<file path="src/rtl/bp_pkg.sv">
// Shared definitions for the fetch-side branch predictor: counter
// encodings, default geometry and the PC index/tag slicing helpers.
package bp_pkg;

    // 2-bit saturating counter encodings; bit 1 set means predict taken.
    localparam logic [1:0] CTR_SNT = 2'b00;
    localparam logic [1:0] CTR_WNT = 2'b01;
    localparam logic [1:0] CTR_WT  = 2'b10;
    localparam logic [1:0] CTR_ST  = 2'b11;

    // Default number of index bits (16-entry table).
    localparam int IDX_BITS_DEFAULT = 4;

    // Table index: word-aligned PC bits directly above the byte offset.
    function automatic logic [31:0] bp_index(input logic [31:0] pc, input int idx_bits);
        return (pc >> 2) & ((32'd1 << idx_bits) - 32'd1);
    endfunction

    // Tag: every PC bit above the index field.
    function automatic logic [31:0] bp_tag(input logic [31:0] pc, input int idx_bits);
        return pc >> (2 + idx_bits);
    endfunction

endpackage

</file>
<file path="src/rtl/bp_sat_counter.sv">
// Combinational next-state for a 2-bit saturating direction counter.
module bp_sat_counter
    import bp_pkg::*;
(
    input  logic [1:0] ctr,
    input  logic       taken,
    output logic [1:0] ctr_next
);

    // Step toward the observed outcome, holding at either end.
    always_comb begin
        ctr_next = ctr;
        if (taken) begin
            if (ctr != CTR_ST) ctr_next = ctr + 2'd1;
        end else begin
            if (ctr != CTR_SNT) ctr_next = ctr - 2'd1;
        end
    end

endmodule

</file>
<file path="src/rtl/branch_predictor.sv">
// Direct-mapped BTB with per-entry 2-bit counters. Lookup of the fetch PC
// is purely combinational; training from EX resolution lands on the
// rising edge, so a same-cycle lookup always sees pre-edge contents.
// Also keeps saturating branch / mispredict performance counters.
module branch_predictor
    import bp_pkg::*;
#(
    parameter int IDX_BITS = IDX_BITS_DEFAULT
) (
    input  logic        clk,
    input  logic        rst,
    input  logic [31:0] fetch_pc,
    output logic        prediction,
    output logic [31:0] predicted_target,
    input  logic        update_en,
    input  logic        update_is_branch,
    input  logic [31:0] update_pc,
    input  logic        update_taken,
    input  logic [31:0] update_target,
    input  logic        update_mispredict,
    input  logic        flush,
    output logic [31:0] branch_count,
    output logic [31:0] mispredict_count
);

    localparam int TAG_BITS = 30 - IDX_BITS;
    localparam int ENTRIES  = 1 << IDX_BITS;

    logic                valid_q  [ENTRIES];
    logic [TAG_BITS-1:0] tag_q    [ENTRIES];
    logic [31:0]         target_q [ENTRIES];
    logic [1:0]          ctr_q    [ENTRIES];

    logic [31:0] branch_count_q, branch_count_d;
    logic [31:0] mispredict_count_q, mispredict_count_d;

    logic [IDX_BITS-1:0] fetch_idx, upd_idx;
    logic [TAG_BITS-1:0] fetch_tag, upd_tag;
    logic                fetch_hit, upd_hit;
    logic [1:0]          upd_ctr_next;

    assign fetch_idx = IDX_BITS'(bp_index(fetch_pc, IDX_BITS));
    assign fetch_tag = TAG_BITS'(bp_tag(fetch_pc, IDX_BITS));
    assign upd_idx   = IDX_BITS'(bp_index(update_pc, IDX_BITS));
    assign upd_tag   = TAG_BITS'(bp_tag(update_pc, IDX_BITS));

    assign fetch_hit = valid_q[fetch_idx] && (tag_q[fetch_idx] == fetch_tag);
    assign upd_hit   = valid_q[upd_idx] && (tag_q[upd_idx] == upd_tag);

    // Single counter stepper serves the one update port.
    bp_sat_counter u_sat_counter (
        .ctr      (ctr_q[upd_idx]),
        .taken    (update_taken),
        .ctr_next (upd_ctr_next)
    );

    // Zero-latency lookup; a miss or weak/strong not-taken falls through to pc+4.
    always_comb begin
        prediction       = fetch_hit && ctr_q[fetch_idx][1];
        predicted_target = prediction ? target_q[fetch_idx] : fetch_pc + 32'd4;
    end

    // Table training; flush wins over any update arriving in the same cycle.
    always_ff @(posedge clk or negedge rst) begin
        if (!rst) begin
            for (int i = 0; i < ENTRIES; i++) begin
                valid_q[i]  <= 1'b0;
                tag_q[i]    <= '0;
                target_q[i] <= '0;
                ctr_q[i]    <= CTR_WNT;
            end
        end else if (flush) begin
            for (int i = 0; i < ENTRIES; i++) begin
                valid_q[i] <= 1'b0;
            end
        end else if (update_en) begin
            if (update_is_branch) begin
                if (upd_hit) begin
                    ctr_q[upd_idx] <= upd_ctr_next;
                    if (update_taken) target_q[upd_idx] <= update_target;
                end else if (update_taken) begin
                    valid_q[upd_idx]  <= 1'b1;
                    tag_q[upd_idx]    <= upd_tag;
                    target_q[upd_idx] <= update_target;
                    ctr_q[upd_idx]    <= CTR_WT;
                end
            end else if (upd_hit) begin
                // A non-branch matched this entry: it is an alias, drop it.
                valid_q[upd_idx] <= 1'b0;
            end
        end
    end

    // Performance counter next-state, saturating at all-ones.
    always_comb begin
        branch_count_d     = branch_count_q;
        mispredict_count_d = mispredict_count_q;
        if (update_en && update_is_branch) begin
            if (branch_count_q != '1) branch_count_d = branch_count_q + 32'd1;
            if (update_mispredict && (mispredict_count_q != '1))
                mispredict_count_d = mispredict_count_q + 32'd1;
        end
    end

    // Performance counter registers; unaffected by flush.
    always_ff @(posedge clk or negedge rst) begin
        if (!rst) begin
            branch_count_q     <= '0;
            mispredict_count_q <= '0;
        end else begin
            branch_count_q     <= branch_count_d;
            mispredict_count_q <= mispredict_count_d;
        end
    end

    assign branch_count     = branch_count_q;
    assign mispredict_count = mispredict_count_q;

endmodule

</file>
<file path="config.mk">
export PLATFORM = asap7
export DESIGN_NAME = branch_predictor
export DESIGN_NICKNAME = d
export VERILOG_FILES = /design/src/rtl/bp_pkg.sv /design/src/rtl/bp_sat_counter.sv /design/src/rtl/branch_predictor.sv
export SDC_FILE = /design/constraint.sdc
export NUM_CORES = 2
export LEC_CHECK = 0
export BUFFER_PORTS_ARGS = -buffer_cell BUFx2_ASAP7_75t_R
export CAP_MARGIN = 25
export CELL_PAD_IN_SITES_DETAIL_PLACEMENT = 1
export CELL_PAD_IN_SITES_GLOBAL_PLACEMENT = 1
export CORE_ASPECT_RATIO = 1.4
export CORE_MARGIN = 2
export CORE_UTILIZATION = 56
export CORNER = TC
export CTS_BUF_LIST = BUFx8_ASAP7_75t_R
export DETAILED_ROUTE_END_ITERATION = 10
export PLACE_DENSITY_LB_ADDON = 0.15
export SYNTH_ARGS = -nofsm -noshare
export SYNTH_HDL_FRONTEND = slang
export SYNTH_SLANG_ARGS = --single-unit
</file>
<file path="constraint.sdc">
# times in ps, capacitances in fF
create_clock -name clk -period 2000 [get_ports clk]
set_input_delay 500 -clock clk [delete_from_list [all_inputs] [get_ports clk]]
set_output_delay 500 -clock clk [all_outputs]
set_load 1 [all_outputs]
</file>
==> results.py <==
metrics = {
    "sta": {
        "period_share_pct": 85.9,
        "hold_viol_final": 0,
        "fin_skew_ps": 10.6,
        "fin_ws_ps": 283,
        "setup_violations": 0,
        "slew_headroom_pct": -9.35,
        "setup_tns_ps": 0,
        "rsz0062_at_grt": "no",
        "worstMarginPinSlew_ps": 350,
        "max_freq_ghz": 0.582,
        "layout_min_cycle_time_ps": 1717,
        "slew_viol_final": 63,
    },
    "logic_synthesis": {
        "synthDominantCellAreaShare_pct": 42.6,
        "yosysUniqueCellTypes": 45,
        "synthTopCellsByArea": "DFFASRHQNx1 (43%), AO21x1 (9.6%), OA211x2 (8.3%)",
        "synth_cells": 7001,
        "yosysWarnings": 1,
        "async_flop_share_pct": 100,
        "ys.flop_type": "DFFASRHQNx1",
        "synth-seq-cells": 1040,
        "synth_top_area_cell": "DFFASRHQNx1",
        "syn_area_per_cell_um2": 0.132,
        "netlist_area_um2": 925,
        "synth_seq_area_share_pct": 42.6,
    },
    "grt": {
        "m4_usage_pct": 4.62,
        "grt_pass1_vias": 64400,
        "m3_usage_pct": 35.2,
        "grt-ovfl-total": 0,
        "grt_pass1_wl_mm": 39.8,
        "grt.total_usage_pct": 16.1,
        "m2_usage_pct": 34.5,
        "grt_max_degree": 126,
        "busiest_layer": "M3",
    },
    "cts": {
        "clk_path_buf_depth": 3,
        "cts_buffers": 119,
        "cts_resized": 0,
        "htreeDepth": 3,
        "ctsHoldBuffers": 0,
        "root_buffer": "BUFx8",
        "cts_tree": "built",
        "clk_pin_slew_ps": 16,
        "clk_latency_ps": 109,
        "clock-sinks": 1040,
        "postCtsSetupBuffers": 0,
    },
    "layout": {
        "fin_nets": 7934,
        "layout-drive-gt1-share_pct": 20.6,
        "instances_no_fill": 8367,
        "final_cell_mix": "DFFASRHQNx1 (1040), TIEHIx1 (1040), AO21x1 (1013)",
        "area_growth_pct": 7.32,
        "nFillCells": 12200,
        "antenna_cells": 0,
    },
    "route": {
        "ant_nets": 0,
        "post-route-drc-count": 0,
        "wl_mm": 27.8,
        "via_per_inst": 8.57,
        "wire_per_inst_um": 3.32,
        "drtPass1Iterations": 6,
        "initialDrtViolationCount": 2020,
        "via_count": 71700,
    },
    "setup_path": {
        "cp_slowest_cell": "INVx2",
        "r2r-end": "tag_q[15]",
        "end_kind": "output pin",
        "cp_common_cell": "AO21x1",
        "cp.arrival_ps": 1217,
        "critPathLaunch": "fetch_pc[2]",
        "rr_startpoint": "tag_q[106]",
        "cp_max_fo": 83,
        "slowest_delay_ps": 97,
        "critical_path_class": "input port to output pin",
        "rr_worst_depth": 13,
        "required_ps": 1500,
        "path_cells": "BUFx8 > INVx2 > BUFx3 > OA211x2 > AO21x1 > OA211x2 > AO21x1 > XOR2x2 > AOI21x1 > AND4x1 > AND4x1 > BUFx6f > OA21x2 > AO21x1 > BUFx2",
        "worstSetupStartpointType": "input port",
        "r2r_setup_slack_ps": 1112,
    },
    "run_status": {
        "outcome": "finished with violations",
        "violations": "slew limit",
    },
    "job": {
        "cap_viol_max_count": 0,
    },
    "floorplanning": {
        "rows": 177,
        "initial_utilization_pct": 56.5,
        "core_mm2": 0.00164,
        "ios": 200,
        "die_w_um": 38.4,
        "chipHeight_um": 52.1,
        "die_area_mm2": 0.00200,
    },
    "hold_path": {
        "hp-class": "register to register",
        "hold_path_end": "mispredict_count[31]",
        "hold_path_depth": 1,
        "worstHoldStart": "mispredict_count[31]",
    },
    "place": {
        "port_buffers": 197,
        "placed_cells": 8151,
        "dp_hpwl_mm": 16.6,
        "dp_slack_ps": 319,
        "gp_congestion": 0.610,
    },
    "power": {
        "p_leak_nw": 705,
        "ir_drop_v": 0.000838,
        "power.density_mw_per_mm2": 1540,
    },
}
[flip-flops by register name, indices dropped and copies added, names as in the netlist]
register          flops
valid_q              16
ctr_q                32
tag_q               416
target_q            512
mispredict_count     32
branch_count         32
[final cells by class]
type	instances	area [um2]	area share [%]
sequential	1040	394	39.7
multi-input combinational	4699	456	45.9
clock inverter	61	3.27	0.329
tap	443	12.9	1.30
inverter	637	28.0	2.82
clock buffer	153	26.8	2.70
tie	1040	45.5	4.58
timing repair buffer	294	26.3	2.64
[kinds of logic after synthesis]
kind of cell | count (synthesis) | share of synthesized area [%]
flops | 1040 | 42.6
xor+xnor | 105 | 1.82
fa+ha+maj | 2 | 0.0284
simple gates | 2462 | 23.9
compound gates | 2130 | 23.6
other cells | 1 | 0.00473
buf+inv | 1261 | 8.10
[Yosys cell counts (38+ instances only)]
master       count
OAI21x1         87
DFFASRHQNx1   1040
AND3x1         376
OR3x1          270
XNOR2x2         88
OR2x2           51
AO21x1        1013
OA211x2        657
INVx1          636
AND2x2          77
OA21x2         242
AOI21x1         68
BUFx3           50
AND4x1          38
NAND2x1        786
BUFx2          563
OR4x1           68
NOR2x1         724
[worst max-delay path: cells and delay by family]
| kind | cells | cell delay [ps] |
|---|---|---|
| simple gates | 2 | 95 |
| buf+inv | 5 | 277 |
| xor+xnor | 1 | 31 |
| compound gates | 7 | 223 |
[power breakdown]
part / switching, W / internal, W / total (W)
sequential: 0.0000607 / 0.000613 / 0.000674
clock: 0.000227 / 0.000263 / 0.000491
combinational: 0.000187 / 0.000177 / 0.000365
[layer usage]
layer / wire (um) / up-vias
M1: - / 24300
M5: 966 / 14
M2: 8120 / 40800
M6: 14 / 0
M4: 4310 / 535
M3: 14300 / 6004
M7: 0 / -
[worst max-delay path by stage]
stage	end	slack, ps	cells past startpoint
floorplan	predicted_target[10]	533	16
global placement	predicted_target[29]	325	13
detailed placement	predicted_target[29]	319	15
CTS	predicted_target[29]	319	13
global route	predicted_target[24]	282	15
finish	predicted_target[28]	283	15
[per-stage QoR]
stage,hold WS (ps),util (%),power [W],instance area (um2)
final,59.5,60.6,0.00153,993
after floorplan,56.5,-,0.000978,971
after global routing,61.7,60.6,0.00157,993
after global placement,58.6,58.7,0.00104,962
after CTS,59.2,60.5,0.00152,992
after detailed placement,59.5,58.7,0.00104,962
Note: power is estimated with default switching activity, not from simulation.
